==> config.mk <==
export PLATFORM = ihp-sg13g2
export DESIGN_NAME = cache_fill_arbiter_flat
export DESIGN_NICKNAME = d
export VERILOG_FILES = /design/src/rtl/cache_fill_arbiter_if.sv /design/src/rtl/cache_fill_arbiter.sv /design/src/flat_wrapper.sv
export SDC_FILE = /design/constraint.sdc
export NUM_CORES = 1
export LEC_CHECK = 0
export ABC_AREA = 1
export BUFFER_PORTS_ARGS = -buffer_cell sg13g2_buf_2
export CORE_ASPECT_RATIO = 1.25
export CORE_MARGIN = 20
export CORE_UTILIZATION = 45
export DETAILED_ROUTE_END_ITERATION = 8
export PLACE_DENSITY = 0.74
export REMOVE_ABC_BUFFERS = 1
export SYNTH_ARGS = -nofsm -noshare
export SYNTH_HDL_FRONTEND = slang
export SYNTH_SLANG_ARGS = --single-unit
==> constraint.sdc <==
create_clock -name clk -period 1.1 [get_ports clk]
set_clock_uncertainty 0.05 [all_clocks]
set_input_delay 0.055 -clock clk [delete_from_list [all_inputs] [get_ports clk]]
set_output_delay 0.055 -clock clk [all_outputs]
set_load 0.05 [all_outputs]
==> src/rtl/cache_fill_arbiter_if.sv <==
// Signal bundle between the two cache miss paths, the shared main-memory read
// port and the cache fill port. The arbiter sits on the slave side.
interface cache_fill_arbiter_if #(
  parameter int WORDS = 8
) ();
  localparam int IDX_W = $clog2(WORDS);

  logic             i_miss;
  logic [15:0]      i_addr;
  logic             d_miss;
  logic [15:0]      d_addr;
  logic             mem_en;
  logic [15:0]      mem_addr;
  logic             mem_data_valid;
  logic [15:0]      mem_data;
  logic             fill_we;
  logic             fill_sel;
  logic [IDX_W-1:0] fill_idx;
  logic [15:0]      fill_data;
  logic             i_fill_done;
  logic             d_fill_done;
  logic             stall_if;
  logic             stall_mem;

  modport slave (
    input  i_miss, i_addr, d_miss, d_addr, mem_data_valid, mem_data,
    output mem_en, mem_addr, fill_we, fill_sel, fill_idx, fill_data,
           i_fill_done, d_fill_done, stall_if, stall_mem
  );

  modport master (
    output i_miss, i_addr, d_miss, d_addr, mem_data_valid, mem_data,
    input  mem_en, mem_addr, fill_we, fill_sel, fill_idx, fill_data,
           i_fill_done, d_fill_done, stall_if, stall_mem
  );
endinterface

==> src/rtl/cache_fill_arbiter.sv <==
// Serialises I-cache and D-cache line fills over one pipelined memory read
// port (D wins ties), steers returned words into the granted cache and stalls.
module cache_fill_arbiter #(
  parameter int MEM_LAT = 4,
  parameter int WORDS   = 8
) (
  input  logic                clk,
  input  logic                rst,
  cache_fill_arbiter_if.slave bus
);
  localparam int          IDX_W     = $clog2(WORDS);
  localparam logic [15:0] LINE_MASK = ~16'(WORDS * 2 - 1);

  localparam logic [1:0] IDLE  = 2'd0;
  localparam logic [1:0] ISSUE = 2'd1;
  localparam logic [1:0] DRAIN = 2'd2;
  localparam logic [1:0] DONE  = 2'd3;

  logic [1:0]       state_reg, state_next;
  logic             grant_reg, grant_next;   // 1 = D-cache
  logic [15:0]      base_reg, base_next;
  logic [IDX_W-1:0] issue_reg, issue_next;
  logic [4:0]       rcv_reg, rcv_next;
  logic [MEM_LAT-1:0] live_reg;
  logic             fill_we_reg, fill_sel_reg;
  logic [IDX_W-1:0] fill_idx_reg;
  logic [15:0]      fill_data_reg;
  logic             busy, accept, last_word;

  // live_reg tracks which returning slots belong to requests issued since the
  // last reset, so words still in flight across a reset never reach a cache.
  assign busy      = (state_reg != IDLE);
  assign accept    = bus.mem_data_valid && live_reg[MEM_LAT-1]
                     && ((state_reg == ISSUE) || (state_reg == DRAIN))
                     && (rcv_reg < 5'(WORDS));
  assign last_word = accept && (rcv_reg == 5'(WORDS - 1));

  always_comb begin
    state_next = state_reg;
    grant_next = grant_reg;
    base_next  = base_reg;
    issue_next = issue_reg;
    rcv_next   = rcv_reg;
    if (accept) begin
      rcv_next = rcv_reg + 5'd1;
    end
    case (state_reg)
      IDLE: begin
        rcv_next   = '0;
        issue_next = '0;
        if (bus.d_miss) begin
          grant_next = 1'b1;
          base_next  = bus.d_addr & LINE_MASK;
          state_next = ISSUE;
        end else if (bus.i_miss) begin
          grant_next = 1'b0;
          base_next  = bus.i_addr & LINE_MASK;
          state_next = ISSUE;
        end
      end
      ISSUE: begin
        issue_next = issue_reg + IDX_W'(1);
        if (last_word) begin
          state_next = DONE;
        end else if (issue_reg == IDX_W'(WORDS - 1)) begin
          state_next = DRAIN;
        end
      end
      DRAIN: begin
        if (last_word) begin
          state_next = DONE;
        end
      end
      DONE:    state_next = IDLE;
      default: state_next = IDLE;
    endcase
  end

  always_ff @(posedge clk) begin
    if (rst) begin
      state_reg     <= IDLE;
      grant_reg     <= 1'b0;
      base_reg      <= '0;
      issue_reg     <= '0;
      rcv_reg       <= '0;
      live_reg      <= '0;
      fill_we_reg   <= 1'b0;
      fill_sel_reg  <= 1'b0;
      fill_idx_reg  <= '0;
      fill_data_reg <= '0;
    end else begin
      state_reg   <= state_next;
      grant_reg   <= grant_next;
      base_reg    <= base_next;
      issue_reg   <= issue_next;
      rcv_reg     <= rcv_next;
      live_reg    <= MEM_LAT'({live_reg, bus.mem_en});
      fill_we_reg <= accept;
      if (accept) begin
        fill_sel_reg  <= grant_reg;
        fill_idx_reg  <= rcv_reg[IDX_W-1:0];
        fill_data_reg <= bus.mem_data;
      end
    end
  end

  assign bus.mem_en      = (state_reg == ISSUE);
  assign bus.mem_addr    = bus.mem_en ? (base_reg + 16'({issue_reg, 1'b0})) : 16'h0000;
  assign bus.fill_we     = fill_we_reg;
  assign bus.fill_sel    = fill_sel_reg;
  assign bus.fill_idx    = fill_idx_reg;
  assign bus.fill_data   = fill_data_reg;
  assign bus.i_fill_done = (state_reg == DONE) && !grant_reg;
  assign bus.d_fill_done = (state_reg == DONE) && grant_reg;
  assign bus.stall_if    = bus.i_miss | (!grant_reg && busy);
  assign bus.stall_mem   = bus.d_miss | (grant_reg && busy);
endmodule

==> src/flat_wrapper.sv <==
// flat-port wrapper written by rule: the top's interface ports become plain ports
module cache_fill_arbiter_flat 
#(
  parameter int MEM_LAT = 4,
  parameter int WORDS   = 8
)
  (clk, rst, bus_i_miss, bus_i_addr, bus_d_miss, bus_d_addr, bus_mem_data_valid, bus_mem_data, bus_mem_en, bus_mem_addr, bus_fill_we, bus_fill_sel, bus_fill_idx, bus_fill_data, bus_i_fill_done, bus_d_fill_done, bus_stall_if, bus_stall_mem);
  cache_fill_arbiter_if #(.WORDS(WORDS)) bus_i ();
  input  logic clk;
  input  logic rst;
  input wire logic [$bits(bus_i.i_miss)-1:0] bus_i_miss;
  input wire logic [$bits(bus_i.i_addr)-1:0] bus_i_addr;
  input wire logic [$bits(bus_i.d_miss)-1:0] bus_d_miss;
  input wire logic [$bits(bus_i.d_addr)-1:0] bus_d_addr;
  input wire logic [$bits(bus_i.mem_data_valid)-1:0] bus_mem_data_valid;
  input wire logic [$bits(bus_i.mem_data)-1:0] bus_mem_data;
  output wire logic [$bits(bus_i.mem_en)-1:0] bus_mem_en;
  output wire logic [$bits(bus_i.mem_addr)-1:0] bus_mem_addr;
  output wire logic [$bits(bus_i.fill_we)-1:0] bus_fill_we;
  output wire logic [$bits(bus_i.fill_sel)-1:0] bus_fill_sel;
  output wire logic [$bits(bus_i.fill_idx)-1:0] bus_fill_idx;
  output wire logic [$bits(bus_i.fill_data)-1:0] bus_fill_data;
  output wire logic [$bits(bus_i.i_fill_done)-1:0] bus_i_fill_done;
  output wire logic [$bits(bus_i.d_fill_done)-1:0] bus_d_fill_done;
  output wire logic [$bits(bus_i.stall_if)-1:0] bus_stall_if;
  output wire logic [$bits(bus_i.stall_mem)-1:0] bus_stall_mem;
  assign bus_i.i_miss = bus_i_miss;
  assign bus_i.i_addr = bus_i_addr;
  assign bus_i.d_miss = bus_d_miss;
  assign bus_i.d_addr = bus_d_addr;
  assign bus_i.mem_data_valid = bus_mem_data_valid;
  assign bus_i.mem_data = bus_mem_data;
  assign bus_mem_en = bus_i.mem_en;
  assign bus_mem_addr = bus_i.mem_addr;
  assign bus_fill_we = bus_i.fill_we;
  assign bus_fill_sel = bus_i.fill_sel;
  assign bus_fill_idx = bus_i.fill_idx;
  assign bus_fill_data = bus_i.fill_data;
  assign bus_i_fill_done = bus_i.i_fill_done;
  assign bus_d_fill_done = bus_i.d_fill_done;
  assign bus_stall_if = bus_i.stall_if;
  assign bus_stall_mem = bus_i.stall_mem;
  cache_fill_arbiter #(.MEM_LAT(MEM_LAT), .WORDS(WORDS)) u_core (.clk(clk), .rst(rst), .bus(bus_i));
endmodule
## Word level (Yosys, flattened, before mapping)

Index checks and enable logic that the tools add are counted.

| cells by class | value |
|---|---|
| add/sub/neg operators | 3 |
| equal/unequal tests | 8 |
| reductions and logical operators | 17 |
| multiplexer cells | 12 |
| bitwise gates (word level) | 2 |
| magnitude comparators | 1 |

Operator list:

| cell | number |
|---|---|
| $mux 16 | 3 |
| $add 16x4->16 | 1 |
| $mux 2 | 5 |
| $logic_and 1x1->1 | 8 |
| $pmux 2 s4 | 1 |
| $ne 3x3->1 const B | 2 |
| $pmux 3 s2 | 1 |
| $reduce_bool 2->1 | 3 |
| $add 5x1->5 const B | 1 |
| $eq 5x3->1 const B | 1 |
| $lt 5x4->1 const B | 1 |
| $eq 2x2->1 const B | 2 |
| $add 3x1->3 const B | 1 |
| $eq 3x3->1 const B | 1 |
| $reduce_and 3->1 | 1 |
| $eq 2x1->1 const B | 1 |
| $logic_not 2->1 | 1 |
| $mux 1 | 2 |
| $ne 2x1->1 const B | 1 |
| $or 1x1->1 | 2 |
| $reduce_and 2->1 | 1 |
| $reduce_or 2->1 | 1 |
| $logic_not 1->1 | 1 |
| $logic_or 1x1->1 | 1 |

| word-level totals | value |
|---|---|
| flip-flop bits (word level) | 52 |
| output and inout bits | 42 |

## Longest topological paths before layout

Gate-level depths: netlist (run 1).

| depth | value |
|---|---|
| depth in word-level cells | 7 |
| depth in mapped cells | 8 |
| depth with buffers taken out | 7 |

## Worst setup path before layout (run 1)

Ideal clock, no wire load.

| timing | value |
|---|---|
| kind | reg-to-output |
| start point | reg u_core.state_reg[0] |
| end point | out bus_mem_addr[10] |
| setup slack | -0.141 ns |
| cell stages (with the launch flop) | 6 |
| data arrival time | 1.136 ns |
| cells stage by stage | dfrbpq_1 -> inv_1 -> nor2_2 -> inv_1 -> buf_1 -> nor2b_1 |

| on the way | value |
|---|---|
| longest elaborated chain between the ends | 2 |

Ends and longest elaborated chain:

| item | RTL line | text |
|---|---|---|
| start, declared | cache_fill_arbiter.sv:19 | `logic [1:0] state_reg, state_next;` |
| start signal, assigned | cache_fill_arbiter.sv:92 | `state_reg <= state_next;` |
| $eq 2x1->1 | cache_fill_arbiter.sv:107 | `assign bus.mem_en = (state_reg == ISSUE);` |
| via bus_mem_en | flat_wrapper.sv:17 | `output wire logic [$bits(bus_i.mem_en)-1:0] bus_mem_en;` |
| $mux 16 | cache_fill_arbiter.sv:108 | `assign bus.mem_addr = bus.mem_en ? (base_reg + 16'({issue_reg, 1'b0})) : 16'h0000;` |
| end, declared | flat_wrapper.sv:18 | `output wire logic [$bits(bus_i.mem_addr)-1:0] bus_mem_addr;` |

The timed path passes the listed nets, and every way through them passes these cells.

## Worst setup path in the final report (run 1)

| timing | value |
|---|---|
| start point | reg u_core.state_reg[0] |
| end point | out bus_mem_addr[4] |

| on the way | value |
|---|---|
| longest elaborated chain between the ends | 2 |

Ends and longest elaborated chain:

| item | RTL line |
|---|---|
| $eq 2x1->1 | cache_fill_arbiter.sv:107 |
| $mux 16 | cache_fill_arbiter.sv:108 |

No other way between the ends.

==> results.md, run 1 <==
- CTS sink count: 48
- GPL Wtd Cong: roughly 0.54
- # diodes: 0
- First-pass GRT wire length: roughly 13000 um
- Synthesized cell area: approximately 0.0042 mm^2
- CP Capture Point: bus_mem_addr[4]
- DP Worst Slack: approximately 0.034 ns
- Worst reg-to-reg path cell count: 6
- Reg2reg setup slack: ~0.11 ns
- Worst-path cell chain: inv_1 -> nor2_2 -> inv_4 -> buf_4 -> nor2b_1 -> buf_8
- Final setup TNS: 0 ns
- Max-fanout violation count: 0
- Max Cap Violations: 0
- Largest net degree at the start of global routing: 9
- Syn Area/Cell: ~16 um^2
- Wl on Metal2: roughly 5000 um
- Worst path slowest cell: dfrbpq_2
- Die area: ~0.019 mm^2
- Bufs and invs on worst path: 4
- Worst EP arrival: approximately 0.97 ns
- Setup violators final: 0
- Num CTS Buffers: 9
- Post-detail-place hpwl: about 6700 um
- Placed cells: approximately 400
- Yosys warns: 1
- Initial DRT Pass Iterations: 4
- Initial antenna violation count: 0
- CP Launch Point: u_core.state_reg[0]$_SDFFE_PP0P_
- Routing usage on Metal4: 0%
- Synth Register Bits: 48
- # DRC: 0
- Static Leak: around 210 nW
- CP required: 1.00 ns
- Max-slew headroom: roughly 94%
- Worst reg2reg startpoint: u_core.state_reg[1]$_SDFFE_PP0P_
- DRT iter0 DRCs: 76
- RSZ-0062 raised after global routing: yes
- Mapped Cells: ~250
- H-tree levels: 3
- Worst-Margin Slew: between 0.15 and 0.2 ns
- Initial Utilization: roughly 48%
- Finished Layout Cells: ~430
- Crit Path Category: flip-flop to primary output
- Clock slew at reported path FFs: 0.05 ns
- Crit start category: flip-flop
- Outcome: complete, no violations
- Layer carrying the most global-route usage: Metal2
- Area Growth Syn to Fin: 44.0%
- Metal4 WL: 39 um
- IO Port Bufs: 85
- Multi-input gate area: approximately 0.0014 mm^2
- Ys flop type: dfrbpq_1
- Clock root cell: buf_4
- Die X: 126 um
- Seq/Total Area, Yosys: a little under three fifths
- Max FFs per register: 16
- Tmin final: between 1 and 1.5 ns
- RR Endpoint: u_core.bus.fill_data[6]$_SDFFE_PP0P_
- Core Rows: 27
- Clk buf depth: 2
- Crit path depth: 6
- Final setup margin: between 0.02 and 0.03 ns
- CTS tree: built
- CP Capture Type: primary output
- Via Count: around 2000
- Vias per cell: 4.73
- Peak fanout along the critical path: 8
- Total Routing Usage GR: under 10%
- Final Cell Area: approximately 0.0060 mm^2
- Peak Freq: between 0.9 and 1 GHz
- Clock latency on the worst-skew pair: about 0.23 ns
- CP peak stage delay: about 0.21 ns
- ANT nets after route: 0
- Chip Height: ~150 um
- CP delay by family, top: buffers and inverters
- Core ar.: around 0.009 mm^2
- GR Util Metal2: approximately 17%
- Max Slew Vio Count: 0
- Hold Vio Cnt, Final: 0
- Max IR drop VDD: 8.96 mV
- Gr ovfl total: 0
- Vias in the first global route: around 2100
- IO Pins: 95
- Seq. cell area: 0.00236 mm^2
- Metal3 wire len: between 3000 and 4000 um
- Metal3 Use GR: about a tenth
- Detailed Route WL: 8680 um
- Hold Crit Class: input port to flip-flop
- WL/cell: ~20 um
- Share of layout cells above drive strength 1: about 30%
- # fillers: roughly 420
- Post-DP Area: 0.00535 mm^2
- Pwr dens: 689 mW/mm^2
- Nets@finish: just under 500
- Final period util: between 90% and 100%
- Synth unique cells: 26
- Tap Count: 0
[layer usage]
| layer | vias to the layer above | part of all wire, % |
|---|---|---|
| Metal5 | - | 0 |
| Metal4 | 0 | 0.45 |
| Metal3 | 12 | 42 |
| Metal2 | 857 | 58 |
| Metal1 | 1168 | - |
[worst min-delay path by stage]
stage / end / startpoint / cells after the start
4_1_cts: u_core.base_reg[5]$_SDFFE_PP0P_ / bus_d_addr[5] / 3
3_3_place_gp: u_core.grant_reg$_SDFFE_PP0P_ / rst / 2
3_5_place_dp: u_core.grant_reg$_SDFFE_PP0P_ / rst / 2
6_report: u_core.base_reg[5]$_SDFFE_PP0P_ / bus_d_addr[5] / 3
5_1_grt: u_core.base_reg[14]$_SDFFE_PP0P_ / bus_d_addr[14] / 3
2_1_floorplan: u_core.grant_reg$_SDFFE_PP0P_ / rst / 1
[cell usage in the layout, fill, tap and decap left out, drive strengths merged]
master and count:
nor3 4, nand2 13, tiehi 48, nor2b 28, a21oi 51, xor2 1, dlygate4sd3 22, nand2b 2
a221oi 1, dfrbpq 48, nand3 2, buf 124, a22oi 1, nor2 16, tielo 1, inv 35
o21ai 33, and3 1
[metrics by stage]
| step | hold slack [ns] | util, % | power, mW |
|---|---|---|---|
| floorplan | 0.0577 | - | 3.09 |
| global placement | 0.179 | 61.0 | 3.35 |
| detailed placement | 0.178 | 61.0 | 3.36 |
| CTS | 0.00111 | 67.0 | 4.11 |
| global route | 0.000911 | 68.5 | 4.29 |
| finish | 0.0115 | 68.5 | 4.13 |
[power by group]
group / switching [mW] / internal (mW) / total, mW
combinational: 0.485 / 0.381 / 0.866
clock: 0.366 / 0.301 / 0.667
sequential: 0.0542 / 2.55 / 2.60
total: 0.905 / 3.23 / 4.13
[Yosys cell counts (2+ instances only)]
library cell / n / area [um^2]
a21oi_1: 42 / 381
a21oi_2: 9 / 131
buf_1: 6 / 43.5
buf_2: 3 / 27.2
buf_4: 3 / 43.5
buf_8: 3 / 70.8
dfrbpq_1: 48 / 2350
inv_1: 34 / 185
nand2_1: 12 / 87.1
nand2b_1: 2 / 18.1
nand3_1: 2 / 18.1
nor2_1: 13 / 94.3
nor2_2: 3 / 32.7
nor2b_1: 27 / 245
nor3_1: 3 / 27.2
o21ai_1: 33 / 299
[worst min-delay path, delay by kind of cell]
family	cells	cell delay, ns
compound gates	2	0.15
buf+inv	1	0.06
[cells by family (layout without fill, tap and decap cells)]
family	count (synthesis)	after routing	synth area share, %
AOI/OAI and AO/OA	86	86	20.1
xor gates and xnor gates	1	1	0.348
buffers and inverters	50	181	9.05
DFF	48	48	56.4
other	2	49	0.348
and+or+nand+nor	66	66	13.8
[layout make-up]
type / count / area share, %
tie cells: 49 / 5.92
clock buffers: 9 / 2.18
flip-flops and latches: 48 / 39.2
multi-input cells: 153 / 24.1
inverters: 35 / 3.29
repair buffers: 137 / 25.3
[timing repair]
action	CTS	global route
hold endpoints to repair	24	1
endpoints found under the setup margin	14	28
hold buffers	21	1
pin swaps	1	2
gates resized for setup	10	22
setup buffers	1	0
Note: power is estimated with default switching activity, not from simulation.
==> run 2: changes to the inputs <==
CORE_UTILIZATION = 40   (was 45)
MAX_ROUTING_LAYER = Metal4   (was unset)
PLACE_DENSITY = 0.67   (was 0.74)
==> run 2 against run 1 <==
Via count about the same. Cell area up 3.0%. Power increased by 2.3%. First-iteration DRC count shrank 17%. Non-clock buffer count up 8. Fmax up 1.9%. Routed wire length grew 0.15%. Hold slack gained 0.0010 ns.
==> results.md, run 2 (synthesis gave the netlist of run 1 again) <==
- RSZ-0062 raised after global routing: yes
- Core ar.: between 0.009 and 0.01 mm^2
- Worst EP arrival: about 0.95 ns
- Worst-path cell chain: buf_8 -> nor2_2 -> inv_4 -> buf_1 -> nor2_1 -> buf_4
- Worst path slowest cell: dfrbpq_2
- CP Capture Point: bus_mem_addr[3]
- Initial Utilization: between 40% and 50%
- Post-detail-place hpwl: around 6900 um
- GPL Wtd Cong: a little under 0.7
- Crit start category: flip-flop
- Gr ovfl total: 0
- WL/cell: between 15 and 20 um
- Max Slew Vio Count: 0
- CP Capture Type: primary output
- Initial DRT Pass Iterations: 4
- Chip Height: 154 um
- Vias per cell: about 4.6
- Final period util: around 96%
- CP peak stage delay: about 0.20 ns
- H-tree levels: 3
- Max Cap Violations: 0
- Clock latency on the worst-skew pair: about 0.23 ns
- Num CTS Buffers: 9
- Clk buf depth: 2
- RR Endpoint: u_core.base_reg[8]$_SDFFE_PP0P_
- Via Count: about 2000
- # DRC: 0
- Overall power: 4.23 mW
- IO Port Bufs: 85
- CTS sink count: 48
- Core Rows: 29
- Hold Vio Cnt, Final: 0
- Max FFs per register: 16
- CP required: 1.00 ns
- Max-slew headroom: approximately 94%
- Nets@finish: 494
- Total Routing Usage GR: 8.41%
- Die area: approximately 0.02 mm^2
- Most frequent cells in the layout: 77 x buf_2, 48 x tiehi, 46 x dfrbpq_1
- Most common cell after layout, fill and taps aside: buf_2
- CTS tree: built
- Vias in the first global route: roughly 2100
- CP delay by family, top: buffers and inverters
- # diodes: 0
- Crit Path Category: flip-flop to primary output
- CP Launch Point: u_core.state_reg[1]$_SDFFE_PP0P_
- Worst reg-to-reg path cell count: 7
- Static Leak: 273 nW
- Reg2reg setup slack: 0.10 ns
- Hold Crit Class: input port to flip-flop
- Pwr dens: ~680 mW/mm^2
- Setup violators final: 0
- Initial antenna violation count: 0
- IO Pins: between 90 and 100
- First-pass GRT wire length: between 10000 and 15000 um
- DRT iter0 DRCs: between 60 and 70
- Crit path depth: 6
- Hold WS: ~0.012 ns
- Worst reg2reg startpoint: u_core.state_reg[1]$_SDFFE_PP0P_
- Clock root cell: buf_4
- Die X: ~130 um
- Peak Freq: between 0.9 and 1 GHz
- Largest net degree at the start of global routing: 9
- Tmin final: 1.05 ns
- Tap Count: 0
- Area Growth Syn to Fin: 48.3%
- Bufs and invs on worst path: 4
- Share of layout cells above drive strength 1: about 31%
- Max-fanout violation count: 0
- Final setup TNS: 0 ns
- Clock slew at reported path FFs: approximately 0.050 ns
- Outcome: complete, no violations
- Final Cell Area: between 0.006 and 0.007 mm^2
- Layout Utilization: 62.2%
- Detailed Route WL: about 8700 um
- Max IR drop VDD: 12.1 mV
- ANT nets after route: 0
- Post-DP Area: ~0.0054 mm^2
- Peak fanout along the critical path: 6
- Worst-Margin Slew: 0.159 ns
==> run 2: cell count changes in the layout (fill, tap and decap cells not counted), sizes merged <==
| cell | delta |
|---|---|
| buf | +6 |
| dlygate4sd3 | +2 |
==> run 2: stage by stage <==
| stage | worst slack, ns | std cells |
|---|---|---|
| floorplan | -0.158 | 285 |
| global placement | 0.103 | 401 |
| detailed placement | 0.0738 | 401 |
| CTS | 0.0140 | 433 |
| global route | -0.0411 | 439 |
| finish | 0.0492 | 439 |
==> run 2: timing repair <==
action / CTS / global route
hold buffers: 22 / 2
hold endpoints to repair: 26 / 2
setup buffers: 1 / 4
pin swaps: 1 / 1
resized for setup: 17 / 32
endpoints found under the setup margin: 15 / 23
==> run 2: layer usage <==
metal,wire (um),track usage [%],up-vias,share of wire (%)
Metal2,4990,16.1,840,57
Metal1,-,-,1186,-
Metal3,3660,8.93,12,42
Metal4,42,0,0,0.48
Metal5,0,-,-,0
==> run 2: layout make-up <==
class,instances,area (um^2)
fill,551,3760
timing repair buffer,145,1670
clock buffer,9,131
multi-input combinational,153,1470
inverter,35,198
tie,49,356
sequential,48,2360
==> run 2: worst min path at each step <==
stage                               from                                to  slack, ns  cells past startpoint
final                     bus_d_addr[14]  u_core.base_reg[14]$_SDFFE_PP0P_       0.01                      3
after floorplan                      rst     u_core.grant_reg$_SDFFE_PP0P_       0.06                      1
after detailed placement             rst     u_core.live_reg[3]$_SDFF_PP0_       0.19                      2
after CTS                 bus_d_addr[14]  u_core.base_reg[14]$_SDFFE_PP0P_      0.002                      3
after global routing      bus_d_addr[15]  u_core.base_reg[15]$_SDFFE_PP0P_       0.01                      3
after global placement               rst     u_core.live_reg[3]$_SDFF_PP0_       0.19                      2
==> run 2: tightest hold or removal path, delay by kind of cell <==
family                 cells  cell delay, ns
AO/OA/AOI/OAI              2            0.15
buffers and inverters      1            0.06
==> run 2: power breakdown <==
group	switching [mW]	total, mW	internal, mW
Combinational	0.514	0.974	0.460
Clock	0.351	0.651	0.301
Sequential	0.0549	2.60	2.55
Total	0.920	4.23	3.31
==> run 3: changes to the inputs <==
BUFFER_PORTS_ARGS = unset   (was -buffer_cell sg13g2_buf_2)
DONT_BUFFER_PORTS = 1   (was unset)
PLACE_DENSITY = unset   (was 0.67)
==> run 3 against run 2 <==
Register-to-register slack got worse by 0.06 ns. Critical endpoint is now u_core.base_reg[14]$_SDFFE_PP0P_. First-iteration DRC count increased by 56%. Utilization decreased by 2.5 points. Setup slack got worse by 0.011 ns. Routed wire length increased by 1.7%. Largest power group unchanged.
==> results.md, run 3 (synthesis gave the netlist of run 1 again) <==
- Max Slew Vio Count: 0
- Die X: between 100 and 150 um
- Static Leak: between 300 and 400 nW
- Crit Path Category: flip-flop to flip-flop
- Post-detail-place hpwl: 6220 um
- Final period util: 96.5%
- Max-fanout violation count: 0
- Clock slew at reported path FFs: about 0.050 ns
- Detailed Route WL: just under 9000 um
- Peak Freq: between 0.9 and 1 GHz
- Peak fanout along the critical path: 7
- DRT iter0 DRCs: 98
- Nets@finish: around 440
- Vias in the first global route: 1972
- Max IR drop VDD: about 4.4 mV
- H-tree levels: 3
- Die area: 0.0202 mm^2
- WL/cell: ~23 um
- Clk buf depth: 2
- Hold WS: between 0.006 and 0.007 ns
- # diodes: 0
- Final Cell Area: 0.00593 mm^2
- # fillers: ~500
- Via Count: ~1900
- Most frequent cells in the layout: 48 x tiehi, 46 x dfrbpq_1, 42 x a21oi_1, 42 x dlygate4sd3_1, 33 x o21ai_1
- Overall power: 4.23 mW
- Max FFs per register: 16
- CP peak stage delay: about 0.2 ns
- Max Cap Violations: 0
- ANT nets after route: 0
- Num CTS Buffers: 9
- Largest net degree at the start of global routing: 26
- Clock root cell: buf_4
- CTS sink count: between 40 and 50
- Reg2reg setup slack: between 0.03 and 0.04 ns
- IO Port Bufs: 0
- Tmin final: roughly 1.1 ns
- Max-slew headroom: between 80% and 90%
- Most common cell after layout, fill and taps aside: tiehi
- Hold Vio Cnt, Final: 0
- Core ar.: between 0.009 and 0.01 mm^2
- Share of layout cells above drive strength 1: a little under a fifth
- Initial DRT Pass Iterations: 4
- Gr ovfl total: 0
- Vias per cell: 4.95
- Worst-Margin Slew: 0.254 ns
- CP required: roughly 1.2 ns
- Pwr dens: a little over 700 mW/mm^2
- Cell mode on critical path: a21oi_2
- Chip Height: between 150 and 200 um
- Core Rows: 29
- Clock latency on the worst-skew pair: roughly 0.23 ns
- Setup violators final: 0
- First-pass GRT wire length: roughly 13000 um
- CP Capture Type: flip-flop
- Worst EP arrival: ~1.1 ns
- Outcome: complete, no violations
- GPL Wtd Cong: 0.717
- Initial antenna violation count: 0
- Hold Crit Class: input port to flip-flop
- Area Growth Syn to Fin: 42.3%
- Initial Utilization: between 40% and 50%
- IO Pins: 95
- CTS tree: built
- # DRC: 0
- Crit start category: flip-flop
- Total Routing Usage GR: under 10%
- Worst path slowest cell: dfrbpq_2
- Final setup TNS: 0 ns
- Worst-path cell chain: buf_1 -> nor2_2 -> inv_2 -> a21oi_2 -> buf_2 -> o21ai_1 -> a21oi_2
- Post-DP Area: 0.00493 mm^2
- Tap Count: 0
==> run 3: changes by cell type in the layout (fill, tap and decap cells not counted), sizes merged <==
cell and delta:
dlygate4sd3 +18, buf -68
==> run 3: final cells by class <==
type / count / area (um^2) / share of cell area (%)
Sequential cell: 48 / 2360 / 39.7
Timing Repair Buffer: 95 / 1420 / 24.0
Clock buffer: 9 / 131 / 2.20
Inverter: 35 / 200 / 3.36
Multi-Input combinational cell: 153 / 1470 / 24.8
Tie cell: 49 / 356 / 5.99
==> run 3: path summary, 6_finish.rpt <==
path                                     from                          endpoint  cells after the start
max          u_core.state_reg[0]$_SDFFE_PP0P_  u_core.base_reg[14]$_SDFFE_PP0P_                      7
max reg2reg  u_core.state_reg[0]$_SDFFE_PP0P_  u_core.base_reg[14]$_SDFFE_PP0P_                      7
min                                       rst   u_core.base_reg[8]$_SDFFE_PP0P_                      3
min reg2reg     u_core.live_reg[2]$_SDFF_PP0_     u_core.live_reg[3]$_SDFF_PP0_                      1
==> run 3: worst max-delay path: cells and delay by family, from the launching register on <==
| family | cells | cell delay [ns] |
|---|---|---|
| AOI/OAI and AO/OA | 3 | 0.33 |
| buffers and inverters | 3 | 0.29 |
| and+or+nand+nor | 1 | 0.06 |
| DFF | 1 | 0.20 |
==> run 3: repair_timing <==
item	in CTS	in global routing
gates resized for setup	19	15
hold buffers	42	0
setup buffers	1	2
pin swaps	1	1
hold endpoints to repair	44	0
endpoints found under the setup margin	16	26
==> run 3: routing by layer <==
| layer | global-route usage (%) | vias to the layer above | wire [um] |
|---|---|---|---|
| Metal4 | 0 | 0 | 77 |
| Metal3 | 8.93 | 16 | 3790 |
| Metal1 | - | 1083 | - |
| Metal2 | 15.6 | 825 | 4970 |
| Metal5 | - | - | 0 |
==> run 3: power by group <==
part	switching, mW	total (mW)	internal [mW]
logic	0.496	0.950	0.453
registers	0.0635	2.61	2.55
clock network	0.364	0.666	0.301
total	0.924	4.23	3.30
==> run 3: stage by stage <==
stage | utilization (%) | instances | worst slack [ns]
finish | 59.7 | 389 | 0.0385
global route | 59.7 | 389 | -0.0186
CTS | 58.5 | 381 | 0.00862
detailed placement | 49.6 | 329 | 0.0655
global placement | 49.6 | 329 | 0.0827
floorplan | - | 285 | -0.158
